==> src/rtl/byte_pack_stage.sv <==
// Packs a valid/ready byte stream little-endian into 32-bit words and queues them in a small FIFO.
// Optional even-parity checking on input bytes is enabled by defining BYTE_PACK_STAGE_PARITY_EN.
`timescale 1ns/1ps

module byte_pack_stage #(
   parameter int DEPTH = 2,
   parameter int LANES = 4
) (
   input  logic        clk_i,
   input  logic        rst_ni,
   input  logic        in_valid_i,
   output logic        in_ready_o,
   input  logic [7:0]  in_data_i,
   input  logic        in_last_i,
   input  logic        in_parity_i,
   output logic        out_valid_o,
   input  logic        out_ready_i,
   output logic [31:0] out_data_o,
   output logic [3:0]  out_bmask_o,
   output logic        out_last_o,
   output logic [3:0]  out_count_o,
   output logic        perr_o
);

   // state | meaning
   // FILL0 | next accepted byte goes to lane 0 (bits 7:0)
   // FILL1 | next accepted byte goes to lane 1 (bits 15:8)
   // FILL2 | next accepted byte goes to lane 2 (bits 23:16)
   // FILL3 | next accepted byte goes to lane 3 and closes the word
   typedef enum logic [1:0] {FILL0, FILL1, FILL2, FILL3} state_t;

   localparam int PW = $clog2(DEPTH);

   if (LANES != 4 || !(DEPTH == 2 || DEPTH == 4 || DEPTH == 8)) begin : g_bad_param
      $error("byte_pack_stage: LANES must be 4 and DEPTH must be 2, 4 or 8");
   end

   state_t            state_q, state_d, state_nxt;
   logic [31:0]       acc_q, acc_d, acc_new;
   logic [3:0]        mask_q, mask_d, mask_new;
   logic [31:0]       mem_data_q [DEPTH];
   logic [31:0]       mem_data_d [DEPTH];
   logic [3:0]        mem_mask_q [DEPTH];
   logic [3:0]        mem_mask_d [DEPTH];
   logic              mem_last_q [DEPTH];
   logic              mem_last_d [DEPTH];
   logic [PW-1:0]     wr_ptr_q, wr_ptr_d, rd_ptr_q, rd_ptr_d;
   logic [3:0]        count_q, count_d;
   logic              accept, close, pop;

   assign in_ready_o  = (count_q != 4'(DEPTH));
   assign out_valid_o = (count_q != 4'd0);
   assign out_count_o = count_q;
   assign out_data_o  = out_valid_o ? mem_data_q[rd_ptr_q] : 32'd0;
   assign out_bmask_o = out_valid_o ? mem_mask_q[rd_ptr_q] : 4'd0;
   assign out_last_o  = out_valid_o ? mem_last_q[rd_ptr_q] : 1'b0;

   assign accept = in_valid_i && in_ready_o;
   assign pop    = out_valid_o && out_ready_i;
   assign close  = accept && (state_q == FILL3 || in_last_i);

   always_comb begin
      acc_new   = acc_q;
      mask_new  = mask_q;
      state_nxt = FILL0;
      case (state_q)
         FILL0: begin acc_new[7:0]   = in_data_i; mask_new[0] = 1'b1; state_nxt = FILL1; end
         FILL1: begin acc_new[15:8]  = in_data_i; mask_new[1] = 1'b1; state_nxt = FILL2; end
         FILL2: begin acc_new[23:16] = in_data_i; mask_new[2] = 1'b1; state_nxt = FILL3; end
         FILL3: begin acc_new[31:24] = in_data_i; mask_new[3] = 1'b1; state_nxt = FILL0; end
      endcase
   end

   always_comb begin
      state_d    = state_q;
      acc_d      = acc_q;
      mask_d     = mask_q;
      mem_data_d = mem_data_q;
      mem_mask_d = mem_mask_q;
      mem_last_d = mem_last_q;
      wr_ptr_d   = wr_ptr_q;
      rd_ptr_d   = rd_ptr_q;
      count_d    = count_q + 4'(close) - 4'(pop);
      if (accept) begin
         if (close) begin
            state_d = FILL0;
            acc_d   = 32'd0;
            mask_d  = 4'd0;
         end else begin
            state_d = state_nxt;
            acc_d   = acc_new;
            mask_d  = mask_new;
         end
      end
      // close implies accept, which implies the FIFO has room
      if (close) begin
         mem_data_d[wr_ptr_q] = acc_new;
         mem_mask_d[wr_ptr_q] = mask_new;
         mem_last_d[wr_ptr_q] = in_last_i;
         wr_ptr_d             = wr_ptr_q + PW'(1);
      end
      if (pop) begin
         rd_ptr_d = rd_ptr_q + PW'(1);
      end
   end

   always_ff @(posedge clk_i or negedge rst_ni) begin
      if (!rst_ni) begin
         state_q    <= FILL0;
         acc_q      <= 32'd0;
         mask_q     <= 4'd0;
         mem_data_q <= '{default: 32'd0};
         mem_mask_q <= '{default: 4'd0};
         mem_last_q <= '{default: 1'b0};
         wr_ptr_q   <= '0;
         rd_ptr_q   <= '0;
         count_q    <= 4'd0;
      end else begin
         state_q    <= state_d;
         acc_q      <= acc_d;
         mask_q     <= mask_d;
         mem_data_q <= mem_data_d;
         mem_mask_q <= mem_mask_d;
         mem_last_q <= mem_last_d;
         wr_ptr_q   <= wr_ptr_d;
         rd_ptr_q   <= rd_ptr_d;
         count_q    <= count_d;
      end
   end

`ifdef BYTE_PACK_STAGE_PARITY_EN
   logic perr_q, perr_d;

   // Sticky: a bad byte is still packed, only the flag records it
   always_comb begin
      perr_d = perr_q;
      if (accept && ((^in_data_i) != in_parity_i)) begin
         perr_d = 1'b1;
      end
   end

   always_ff @(posedge clk_i or negedge rst_ni) begin
      if (!rst_ni) begin
         perr_q <= 1'b0;
      end else begin
         perr_q <= perr_d;
      end
   end

   assign perr_o = perr_q;
`else
   logic unused_parity;
   assign unused_parity = in_parity_i;
   assign perr_o        = 1'b0;
`endif

endmodule
==> config.mk <==
export PLATFORM = ihp-sg13g2
export DESIGN_NAME = byte_pack_stage
export DESIGN_NICKNAME = d
export VERILOG_FILES = /design/src/rtl/byte_pack_stage.sv
export SDC_FILE = /design/constraint.sdc
export NUM_CORES = 1
export LEC_CHECK = 0
export ABC_AREA = 1
export BUFFER_PORTS_ARGS = -buffer_cell sg13g2_buf_4
export CAP_MARGIN = 20
export CORE_ASPECT_RATIO = 2
export CORE_MARGIN = 20
export CORE_UTILIZATION = 55
export DETAILED_ROUTE_END_ITERATION = 10
export PLACE_DENSITY_LB_ADDON = 0.12
export SLEW_MARGIN = 0
export SYNTH_ARGS = -nofsm -noshare
export SYNTH_HDL_FRONTEND = slang
export SYNTH_SLANG_ARGS = --single-unit
==> constraint.sdc <==
create_clock -name clk_i -period 1.5 [get_ports clk_i]
set_input_delay 0.075 -clock clk_i [delete_from_list [all_inputs] [get_ports clk_i]]
set_output_delay 0.075 -clock clk_i [all_outputs]
set_load 0.01 [all_outputs]
==> ihp-sg13g2_excerpts/config.mk <==
# From ihp-sg13g2/config.mk (excerpt)
# A value set with ?= is a default, which the design's own settings replace.
export DONT_USE_CELLS += \
sg13g2_lgcp_1 \
sg13g2_sighold \
sg13g2_slgcp_1 \
sg13g2_dfrbp_2
export IO_PLACER_V ?= Metal2
export IO_PLACER_H ?= Metal3
export MIN_ROUTING_LAYER    ?= Metal2
export MAX_ROUTING_LAYER    ?= Metal5
==> ihp-sg13g2_excerpts/tech.lef <==
# From ihp-sg13g2/lef/sg13g2_tech.lef (excerpt)
LAYER Metal2
  TYPE ROUTING ;
  DIRECTION VERTICAL ;
  PITCH 0.48 ;
  WIDTH 0.20 ;
END Metal2
LAYER Metal3
  TYPE ROUTING ;
  DIRECTION HORIZONTAL ;
  PITCH 0.42 ;
  WIDTH 0.20 ;
END Metal3
LAYER Metal4
  TYPE ROUTING ;
  DIRECTION VERTICAL ;
  PITCH 0.48 ;
  WIDTH 0.20 ;
END Metal4
LAYER Metal5
  TYPE ROUTING ;
  DIRECTION HORIZONTAL ;
  PITCH 0.42 ;
  WIDTH 0.20 ;
END Metal5
# From ihp-sg13g2/lef/sg13g2_stdcell.lef (excerpt)
SITE CoreSite
  CLASS CORE ;
  SIZE 0.48 BY 3.78 ;
END CoreSite
==> ihp-sg13g2_excerpts/setRC.tcl <==
# From ihp-sg13g2/setRC.tcl (excerpt)
# kohm/um and pF/um, for estimates until the routed wires are extracted.
set_layer_rc -layer Metal2 -resistance 2.53519E-03 -capacitance 1.69121E-04
set_layer_rc -layer Metal3 -resistance 1.54329E-03 -capacitance 1.82832E-04
set_layer_rc -layer Metal4 -resistance 6.31424E-04 -capacitance 1.66454E-04
set_layer_rc -layer Metal5 -resistance 6.84051E-04 -capacitance 8.57431E-05
set_wire_rc -signal -resistance 2.07259E-03 -capacitance 1.73072E-04
set_wire_rc -clock -resistance 2.48603E-03 -capacitance 1.44812E-04
==> ihp-sg13g2_excerpts/cells.lib <==
/* Parts of the Liberty data used for synthesis and timing (excerpt, values as in the source). It
   holds, for a selection of cell families, the type with the most total area after synthesis of run
   1. Some cells of the worst setup path after layout of run 1 are included. Some of that path's
   arcs have their delay table, with only the index points near the path's slews and loads. The
   other tables are samples, cut to their first index points. Everything else is left out. */
/* ihp-sg13g2/lib/sg13g2_stdcell_typ_1p20V_25C.lib */
library (sg13g2_stdcell_typ_1p20V_25C) {
  delay_model : table_lookup;
  capacitive_load_unit (1,pf);
  leakage_power_unit : "1pW";
  time_unit : "1ns";
  voltage_unit : "1V";
  nom_temperature : 25;
  nom_voltage : 1.2;
  operating_conditions (sg13g2_stdcell_typ_1p20V_25C) {
    process : 1;
    temperature : 25;
    voltage : 1.2;
  }
  power_lut_template (POWER_7x7ds1) {
    variable_1 : input_transition_time;
    variable_2 : total_output_net_capacitance;
  }
  lu_table_template (TIMING_DELAY_7x7ds1) {
    variable_1 : input_net_transition;
    variable_2 : total_output_net_capacitance;
  }
  power_lut_template (passive_POWER_7x1ds1) {
    variable_1 : input_transition_time;
  }
  cell (sg13g2_buf_2) {
    area : 9.072;
    pin (X) {
      direction : "output";
      function : "A";
      max_capacitance : 0.6;
      timing () {
        related_pin : "A";
        timing_sense : positive_unate;
        timing_type : combinational;
        cell_fall (TIMING_DELAY_7x7ds1) {
          index_1 ("0.0186, 0.0966, 0.174");
          index_2 ("0.001, 0.0468");
          values ( \
            "0.0610477, 0.122568", \
            "0.0973287, 0.160149", \
            "0.121182, 0.185907" \
          );
        }
      }
    }
    pin (A) {
      direction : "input";
      capacitance : 0.00261926;
      rise_capacitance : 0.002663;
      fall_capacitance : 0.00257552;
    }
  }
  cell (sg13g2_dfrbpq_1) {
    area : 48.9888;
    cell_leakage_power : 510.516;
    pin (Q) {
      direction : "output";
      function : "IQ";
      max_capacitance : 0.3;
      timing () {
        related_pin : "CLK";
        timing_sense : non_unate;
        timing_type : rising_edge;
        cell_fall (TIMING_DELAY_7x7ds1) {
          index_1 ("0.0186, 0.0966, 0.174");
          index_2 ("0.001, 0.0234, 0.039");
          values ( \
            "0.154285, 0.209118, 0.243731", \
            "0.191894, 0.246853, 0.281603", \
            "0.217177, 0.272107, 0.306819" \
          );
        }
      }
    }
    pin (CLK) {
      direction : "input";
      capacitance : 0.00276968;
      rise_capacitance : 0.00296935;
      fall_capacitance : 0.00253673;
      internal_power () {
        rise_power (passive_POWER_7x1ds1) {
          index_1 ("0.0186, 0.0966, 0.174");
          values ( \
            "0.0110468, 0.0106605, 0.0106869" \
          );
        }
      }
    }
    pin (D) {
      direction : "input";
      capacitance : 0.00141962;
      rise_capacitance : 0.00140953;
      fall_capacitance : 0.00142972;
    }
    pin (RESET_B) {
      direction : "input";
      capacitance : 0.00508666;
      rise_capacitance : 0.00509659;
      fall_capacitance : 0.00507838;
    }
    ff (IQ,IQN) {
      clear : "RESET_B'";
      clocked_on : "CLK";
      next_state : "D";
    }
  }
  cell (sg13g2_inv_1) {
    area : 5.4432;
    cell_leakage_power : 63.0032;
    pin (Y) {
      direction : "output";
      function : "!(A)";
      max_capacitance : 0.3;
      timing () {
        related_pin : "A";
        timing_sense : negative_unate;
        timing_type : combinational;
        cell_fall (TIMING_DELAY_7x7ds1) {
          index_1 ("0.0186, 0.0966");
          index_2 ("0.001, 0.0234, 0.039");
          values ( \
            "0.0198838, 0.0721482, 0.106608", \
            "0.0396842, 0.11785, 0.155482" \
          );
        }
      }
    }
    pin (A) {
      direction : "input";
      capacitance : 0.00286745;
      rise_capacitance : 0.0029192;
      fall_capacitance : 0.00281571;
    }
  }
  cell (sg13g2_mux2_1) {
    area : 18.144;
    cell_leakage_power : 246.339;
    pin (X) {
      direction : "output";
      function : "(!S*A0)+(S*A1)";
      max_capacitance : 0.3;
    }
    pin (A0) {
      direction : "input";
      capacitance : 0.00278055;
      rise_capacitance : 0.00282301;
      fall_capacitance : 0.00273808;
    }
    pin (A1) {
      direction : "input";
      capacitance : 0.00288461;
      rise_capacitance : 0.0029269;
      fall_capacitance : 0.00284232;
    }
    pin (S) {
      direction : "input";
      capacitance : 0.00505031;
      rise_capacitance : 0.00509659;
      fall_capacitance : 0.00500403;
    }
  }
  cell (sg13g2_nand2_1) {
    area : 7.2576;
    cell_leakage_power : 81.2456;
    pin (Y) {
      direction : "output";
      function : "!(A*B)";
      max_capacitance : 0.3;
      timing () {
        related_pin : "B";
        timing_sense : negative_unate;
        timing_type : combinational;
        cell_rise (TIMING_DELAY_7x7ds1) {
          index_1 ("0.0186, 0.0966");
          index_2 ("0.001, 0.0234, 0.039");
          values ( \
            "0.0264791, 0.090237, 0.133536", \
            "0.0522366, 0.133473, 0.178013" \
          );
        }
      }
      internal_power () {
        related_pin : "B";
        rise_power (POWER_7x7ds1) {
          index_1 ("0.0186, 0.0966");
          index_2 ("0.001, 0.0234, 0.039");
          values ( \
            "0.00191815, 0.00206323, 0.00203896", \
            "0.00176814, 0.00192937, 0.00193448" \
          );
        }
      }
    }
    pin (A) {
      direction : "input";
      capacitance : 0.00288593;
      rise_capacitance : 0.00292764;
      fall_capacitance : 0.00284422;
    }
    pin (B) {
      direction : "input";
      capacitance : 0.00297812;
      rise_capacitance : 0.00309603;
      fall_capacitance : 0.0028602;
    }
  }
  cell (sg13g2_nand2_2) {
    area : 10.8864;
    pin (Y) {
      direction : "output";
      function : "!(A*B)";
      max_capacitance : 0.6;
      timing () {
        related_pin : "A";
        timing_sense : negative_unate;
        timing_type : combinational;
        cell_fall (TIMING_DELAY_7x7ds1) {
          index_1 ("0.0186, 0.0966");
          index_2 ("0.001, 0.0468");
          values ( \
            "0.027759, 0.128487", \
            "0.0486642, 0.169885" \
          );
        }
      }
    }
    pin (A) {
      direction : "input";
      capacitance : 0.00559162;
      rise_capacitance : 0.00568422;
      fall_capacitance : 0.00549903;
    }
    pin (B) {
      direction : "input";
      capacitance : 0.00571313;
      rise_capacitance : 0.00595231;
      fall_capacitance : 0.00547395;
    }
  }
  cell (sg13g2_nor2_2) {
    area : 10.8864;
    pin (Y) {
      direction : "output";
      function : "!(A+B)";
      max_capacitance : 0.3;
      timing () {
        related_pin : "B";
        timing_sense : negative_unate;
        timing_type : combinational;
        cell_rise (TIMING_DELAY_7x7ds1) {
          index_1 ("0.0186, 0.0966");
          index_2 ("0.001, 0.0234");
          values ( \
            "0.0310609, 0.0993172", \
            "0.0515849, 0.133242" \
          );
        }
      }
    }
    pin (A) {
      direction : "input";
      capacitance : 0.00580332;
      rise_capacitance : 0.0057576;
      fall_capacitance : 0.00584904;
    }
    pin (B) {
      direction : "input";
      capacitance : 0.00560432;
      rise_capacitance : 0.00575112;
      fall_capacitance : 0.00545751;
    }
  }
  cell (sg13g2_o21ai_1) {
    area : 9.072;
    cell_leakage_power : 126.64;
    pin (Y) {
      direction : "output";
      function : "!((A1+A2)*B1)";
      max_capacitance : 0.3;
    }
    pin (A1) {
      direction : "input";
      capacitance : 0.00337155;
      rise_capacitance : 0.00346418;
      fall_capacitance : 0.00327892;
    }
    pin (A2) {
      direction : "input";
      capacitance : 0.0033406;
      rise_capacitance : 0.00352754;
      fall_capacitance : 0.00315366;
    }
    pin (B1) {
      direction : "input";
      capacitance : 0.00320963;
      rise_capacitance : 0.00329962;
      fall_capacitance : 0.00311964;
    }
  }
}
Cells and area after synthesis of run 1, for the excerpt's cell types
Instances and area: dfrbpq_1 (number 118, area 5780.7 µm²); nand2_1 (number 169, area 1226.5 µm²); o21ai_1 (number 124, area 1124.9 µm²); mux2_1 (number 40, area 725.8 µm²); inv_1 (number 115, area 626.0 µm²); buf_2 (number 8, area 72.6 µm²); nand2_2 (number 5, area 54.4 µm²); nor2_2 (number 5, area 54.4 µm²); other types (14) (number 84, area 843.7 µm²); all cells (number 668, area 10509.0 µm²).

Worst setup path after layout of run 1, arc by arc
Loads are pin plus wire capacitance. Wire resistance can move a delay away from a plain table lookup.

Kind: reg2out. Launch clock arrival: 0.3592 ns.

Arcs: dfrbpq_1 (timing arc CLK->Q, edges rise->fall, wire delay to the input 0.0000 ns, input slew 0.0218 ns, load capacitance 0.0283 pF, arc delay 0.2214 ns); nor2_2 (timing arc B->Y, edges fall->rise, wire delay to the input 0.0002 ns, input slew 0.0924 ns, load capacitance 0.0173 pF, arc delay 0.1092 ns); nand2_2 (timing arc A->Y, edges rise->fall, wire delay to the input 0.0002 ns, input slew 0.0955 ns, load capacitance 0.0312 pF, arc delay 0.1279 ns); buf_2 (timing arc A->X, edges fall->fall, wire delay to the input 0.0004 ns, input slew 0.1120 ns, load capacitance 0.0423 pF, arc delay 0.1582 ns); buf_2 (timing arc A->X, edges fall->fall, wire delay to the input 0.0016 ns, input slew 0.0788 ns, load capacitance 0.0401 pF, arc delay 0.1415 ns); nand2_1 (timing arc B->Y, edges fall->rise, wire delay to the input 0.0014 ns, input slew 0.0747 ns, load capacitance 0.0042 pF, arc delay 0.0560 ns); inv_1 (timing arc A->Y, edges rise->fall, wire delay to the input 0.0000 ns, input slew 0.0408 ns, load capacitance 0.0045 pF, arc delay 0.0349 ns); buf_4 (timing arc A->X, edges fall->fall, wire delay to the input 0.0000 ns, input slew 0.0239 ns, load capacitance 0.0127 pF, arc delay 0.0731 ns).

Arrival time: 1.2854 ns. Required time: 1.4250 ns. Setup slack: 0.1396 ns.

==> results.yml, run 1 <==
min_path:
  hold_depth: 5
  hp-start: "in_data_i[1]"
  min_path_type: "in2reg"
  min_to: "mem_data_q[57]"
cts:
  tritoncts: "done"
  cts_root_buffer: "buf_8"
  cts_sinks: 118
  clk_path_buf_depth: 3
  clock_latency_ps: 360
  cts_setup_buffers: 0
  clkTransAtPathRegs_ps: 20
  cts_buffers: 49
  htree_num_levels: 5
routing:
  via_count: 4687
  drc: 0
  wl_per_cell_um: 23.5
  routed_wl_um: 19500
  ant_nets: 0
  drt_first_pass_iters: 4
  vias_per_cell: 5.67
  drt-initial-drc-count: 252
grt:
  grt_pass1_wl_um: 30400
  grt_overflow: 0
  track_usage: 0.0843
  grt_max_degree: 17
  grt_pass1_vias: 4672
  antenna_found_initial: 0
flow_run:
  drv_cap: 0
sta:
  setup_viol: 0
  worst_hold_slack_ps: 16.3
  min_period_ps: 1360
  slew_violations: 0
  rsz0062_at_grt: "false"
  fin_skew_ps: 10.4
  maxSlewHeadroom: 0.880
  drv_fanout: 1
  fin_tns_setup_ps: 0
  finalCritPeriodShare: 0.907
  timing.fmax_ghz: 0.735
  finalHoldViolations: 0
  worstMarginPinSlew_ps: 302
  fin_ws_ps: 140
place:
  place_hpwl_um: 14400
  dp_slack_ps: 185
  io_buffer_count: 55
  place_congestion: 0.527
synthesis:
  ys.warnings.count: 1
  synth_top_area_share: 0.550
  synthTopCellsByArea: "dfrbpq_1 (55%), nand2_1 (12%), o21ai_1 (11%)"
  yosys.area_share.simple: 0.151
  synthMuxAreaShare: 0.0691
  syn_nets: 682
  synth.largest_area_cell: "dfrbpq_1"
  ys_seq_area_frac: 0.550
  yosys.cell_types.count: 22
  ys.flop_type: "dfrbpq_1"
  synth_area_um2: 10500
  ys_ff_latch: 118
  syn_inst: 668
  synth_comb_area_leader: "simple AND/OR/NAND/NOR gates"
  synth_compound_area_frac: 0.120
  synth_common_cells: "nand2_1 (169), o21ai_1 (124), dfrbpq_1 (118), inv_1 (115), mux2_1 (40)"
  synthXorXnorAreaFrac: 0.00829
  synth.most_common_cell: "nand2_1"
  syn_avg_cell_area_um2: 15.7
setup_path:
  cp.required_ps: 1420
  arrival_ps: 1290
  reg2reg_depth: 7
  crit_type: "reg2out"
  worst_r2r_endpoint: "acc_q[14]"
  rrSetupSlack_ps: 180
  cp-start-kind: "register"
  cp-end-kind: "output port"
  critPathMaxFanout: 8
  r2r-start: "out_count_o[1]"
die:
  die_area_um2: 32400
  die_h_um: 235
  boundaryPins: 58
  floorplan.initialDensity: 0.559
  num_rows: 51
  num_tap_cells: 0
  fp.dieW_um: 138
  core_area_um2: 18800
pwr:
  power_leakage_nw: 453
  vdd_drop_max_uv: 9640
  power_density_nw_per_um2: 1060
run_status:
  status: "finished with violations"
  failed_checks: "fanout limit"
finish:
  antenna_cells: 0
  final_util: 0.701
  drive_gt1_frac: 0.163
  area_growth_pct: 25.2
  nets: 833
  fill_cells: 884
## per-layer routing
metal	GRT usage	wire (um)
Metal2	0.243	11300
Metal3	0.111	7270
Metal5	0	9
Metal4	0.00132	882
## stage by stage
step | power, mW | cell area (um2) | std cells
3_3_place_gp | 9.52 | 11600 | 766
4_1_cts | 14.1 | 13200 | 827
6_report | 14.0 | 13200 | 827
3_5_place_dp | 9.62 | 11600 | 766
5_1_grt | 14.7 | 13200 | 827
2_1_floorplan | 8.20 | 10500 | 668
## how the worst max path moves through the flow
stage / start / cells past startpoint / slack (ps) / end
2_1_floorplan: out_count_o[1] / 11 / 400 / out_count_o[3]
5_1_grt: out_count_o[2] / 7 / 10 / out_data_o[14]
3_5_place_dp: out_count_o[2] / 9 / 190 / out_count_o[3]
4_1_cts: out_count_o[2] / 7 / 40 / out_data_o[13]
6_report: out_count_o[2] / 7 / 140 / out_data_o[20]
3_3_place_gp: out_count_o[1] / 7 / 210 / acc_q[8]
## critical path, cell delays in order, from the launching register on
cell      delay [ps]
dfrbpq_1         220
nor2_2           110
nand2_2          130
buf_2            160
buf_2            140
nand2_1           60
inv_1             30
buf_4             70
## sequential cells by signal, indices dropped and copies added (netlist names)
register and count:
mem_data_q 64, acc_q 32, mem_last_q 2, mem_mask_q 8
rd_ptr_q 1, mask_q 4, out_count_o 4, state_q 2
wr_ptr_q 1
## cells by family (layout without fill, tap and decap cells)
family | Yosys count | in the layout
AOI/OAI and AO/OA | 138 | 138
buffers and inverters | 156 | 315
other | 1 | 1
and+or+nand+nor | 209 | 209
xor gates and xnor gates | 6 | 6
muxes | 40 | 40
DFF | 118 | 118
## final cells by class
cell class,count,area (um2),share of cell area
clock buffer,49,1500,0.114
clock inverter,10,54.4,0.00414
inverter,116,633,0.0481
multi-input combinational,393,3660,0.278
sequential,118,5780,0.439
tie,1,7.26,0.000551
timing repair buffer,140,1520,0.116
## what timing repair did
action | CTS | global route
hold endpoints to repair | 3 | 0
setup endpoints to repair | 16 | 17
gates resized for setup | 3 | 2
hold buffers | 2 | 0
## power by group
| group | total [mW] | switching [mW] | internal, mW |
|---|---|---|---|
| clock network | 4.38 | 1.21 | 3.17 |
| logic | 3.50 | 1.88 | 1.62 |
| registers | 6.09 | 0.319 | 5.78 |
## cell usage in the layout, fill, tap and decap left out, types with 14 or more instances in the layout
cell      Yosys  routed
inv_1       115     125
dfrbpq_1    118     118
buf_1        22      66
nand2_1     169     168
buf_16        0      16
nor2_1       14      14
mux2_1       40      40
o21ai_1     124     124
buf_4         4      55
buf_8         6      37
(Power assumes the default switching activity.)
==> run 2: changes to the inputs <==
Settings changed: CORE_ASPECT_RATIO 2 to 0.6.
==> run 2 against run 1 <==
The flow still finishes with violations (fanout limit). Via count is 3.4% higher. Critical endpoint is now out_data_o[18]. Maximum frequency is 1.2% higher. Sequential cell count stayed put. Highest routed layer is now Metal4.
==> results.yml, run 2 (synthesized netlist as in run 1, its figures left out) <==
setup_path:
  cp.required_ps: 1420
  cp_cell_sequence: "buf_2 > buf_2 > nand2_1 > o21ai_1 > nand2_1 > inv_1 > buf_4"
  cpPeakStageDelay_ps: 250
  path_buf_inv: 4
  cp-end-kind: "output port"
  critPathMaxFanout: 8
  cp-start-kind: "register"
  crit_type: "reg2out"
  crit_slowest_cell: "dfrbpq_2"
  critPathTopFamily: "buffers and inverters"
  arrival_ps: 1270
die:
  core_area_um2: 18200
  die_h_um: 147
  fp.dieW_um: 218
  num_rows: 27
  floorplan.initialDensity: 0.578
  num_tap_cells: 0
  die_area_um2: 32100
  boundaryPins: 58
grt:
  grt_pass1_wl_um: 32600
  track_usage: 0.0867
  antenna_found_initial: 0
  grt_max_degree: 17
  grt_pass1_vias: 5022
  grt_overflow: 0
sta:
  min_period_ps: 1340
  setup_viol: 0
  maxSlewHeadroom: 0.876
  fin_skew_ps: 6.33
  drv_fanout: 1
  finalCritPeriodShare: 0.896
  fin_tns_setup_ps: 0
  rsz0062_at_grt: "false"
  slew_violations: 0
  timing.fmax_ghz: 0.744
  finalHoldViolations: 0
  worstMarginPinSlew_ps: 310
min_path:
  min_path_type: "in2reg"
routing:
  wl_per_cell_um: 24.3
  ant_nets: 0
  drt_first_pass_iters: 4
  routed_wl_um: 20200
  via_count: 4845
  drt-initial-drc-count: 229
  vias_per_cell: 5.81
  drc: 0
cts:
  clock_latency_ps: 360
  htree_num_levels: 5
  tritoncts: "done"
  cts_root_buffer: "buf_8"
  clk_path_buf_depth: 3
  cts_buffers: 49
  cts_sinks: 118
  clkTransAtPathRegs_ps: 20
place:
  io_buffer_count: 55
  place_congestion: 0.490
  place_hpwl_um: 14900
pwr:
  power_leakage_nw: 414
  power_density_nw_per_um2: 1070
  p_seq_frac: 0.435
  finalPower_mw: 14.0
  internal_power_mw: 10.6
  p_sw_mw: 3.49
  p_sw_frac: 0.249
  pwr-share-clk: 0.316
  vdd_drop_max_uv: 11600
  p_comb_frac: 0.249
finish:
  nets: 840
  largest_reg_flops: 64
  reg_top3: "mem_data_q (64), acc_q (32), mem_mask_q (8)"
  final_common_cell: "nand2_1"
  final_cell_mix: "nand2_1 (169), inv_1 (125), o21ai_1 (124)"
  area_growth_pct: 25.4
  antenna_cells: 0
  top_register: "mem_data_q"
  drive_gt1_frac: 0.165
run_status:
  failed_checks: "fanout limit"
  status: "finished with violations"
flow_run:
  drv_cap: 0
run 2: through the flow:
stage,hold slack (ps),util,cells,setup slack [ps],area [um2]
after floorplan,172,-,668,400,10500
after global placement,264,0.636,772,217,11600
after detailed placement,266,0.636,772,156,11600
after CTS,22.6,0.725,834,10.4,13200
after global routing,45.0,0.725,834,15.7,13200
final,35.5,0.725,834,156,13200
run 2: worst min-delay path, stage by stage:
cell and delay (ps):
buf_4 80, nor2_1 60, a21oi_1 50, nand2_1 50
o21ai_1 40
run 2: cell type report:
cell class                 count  area [um2]
sequential                   118        5780
fill                         828        5000
tie                            1        7.26
clock buffer                  49        1500
clock inverter                10        54.4
inverter                     116         633
multi-input combinational    393        3660
timing repair buffer         147        1540
run 2: path summary, 6_finish.rpt:
path                       cells after the start          from  slack (ps)              to
max                                            7      rd_ptr_q         160  out_data_o[18]
min                                            5  in_data_i[1]          40  mem_data_q[57]
max reg2reg                                    8    state_q[0]         160  mem_data_q[55]
min reg2reg                                    2     mask_q[3]         270       mask_q[3]
max in group asynchronous                      4        rst_ni         680       mask_q[1]
min in group asynchronous                      2        rst_ni         290  mem_data_q[58]
run 2: metal layers:
metal,wire length (um),vias up,global-route usage
Metal4,689,0,0.00264
Metal2,10500,2239,0.212
Metal1,-,2494,-
Metal3,9100,112,0.141
Metal5,0,-,0
run 2: power groups by stage:
stage               combinational, mW  clock [mW]  sequential [mW]
floorplan                        2.18           0             6.01
global placement                 3.37           0             6.11
CTS                              3.53        4.44             6.12
detailed placement               3.47           0             6.14
global route                     3.91        4.62             6.18
finish                           3.49        4.44             6.11
run 2: what timing repair did:
item / in CTS / in global routing
setup buffers: 0 / 0
hold buffers: 3 / 0
hold endpoints to repair: 4 / 0
setup endpoints to repair: 9 / 25
gates resized for setup: 2 / 5
pin swaps: 0 / 1
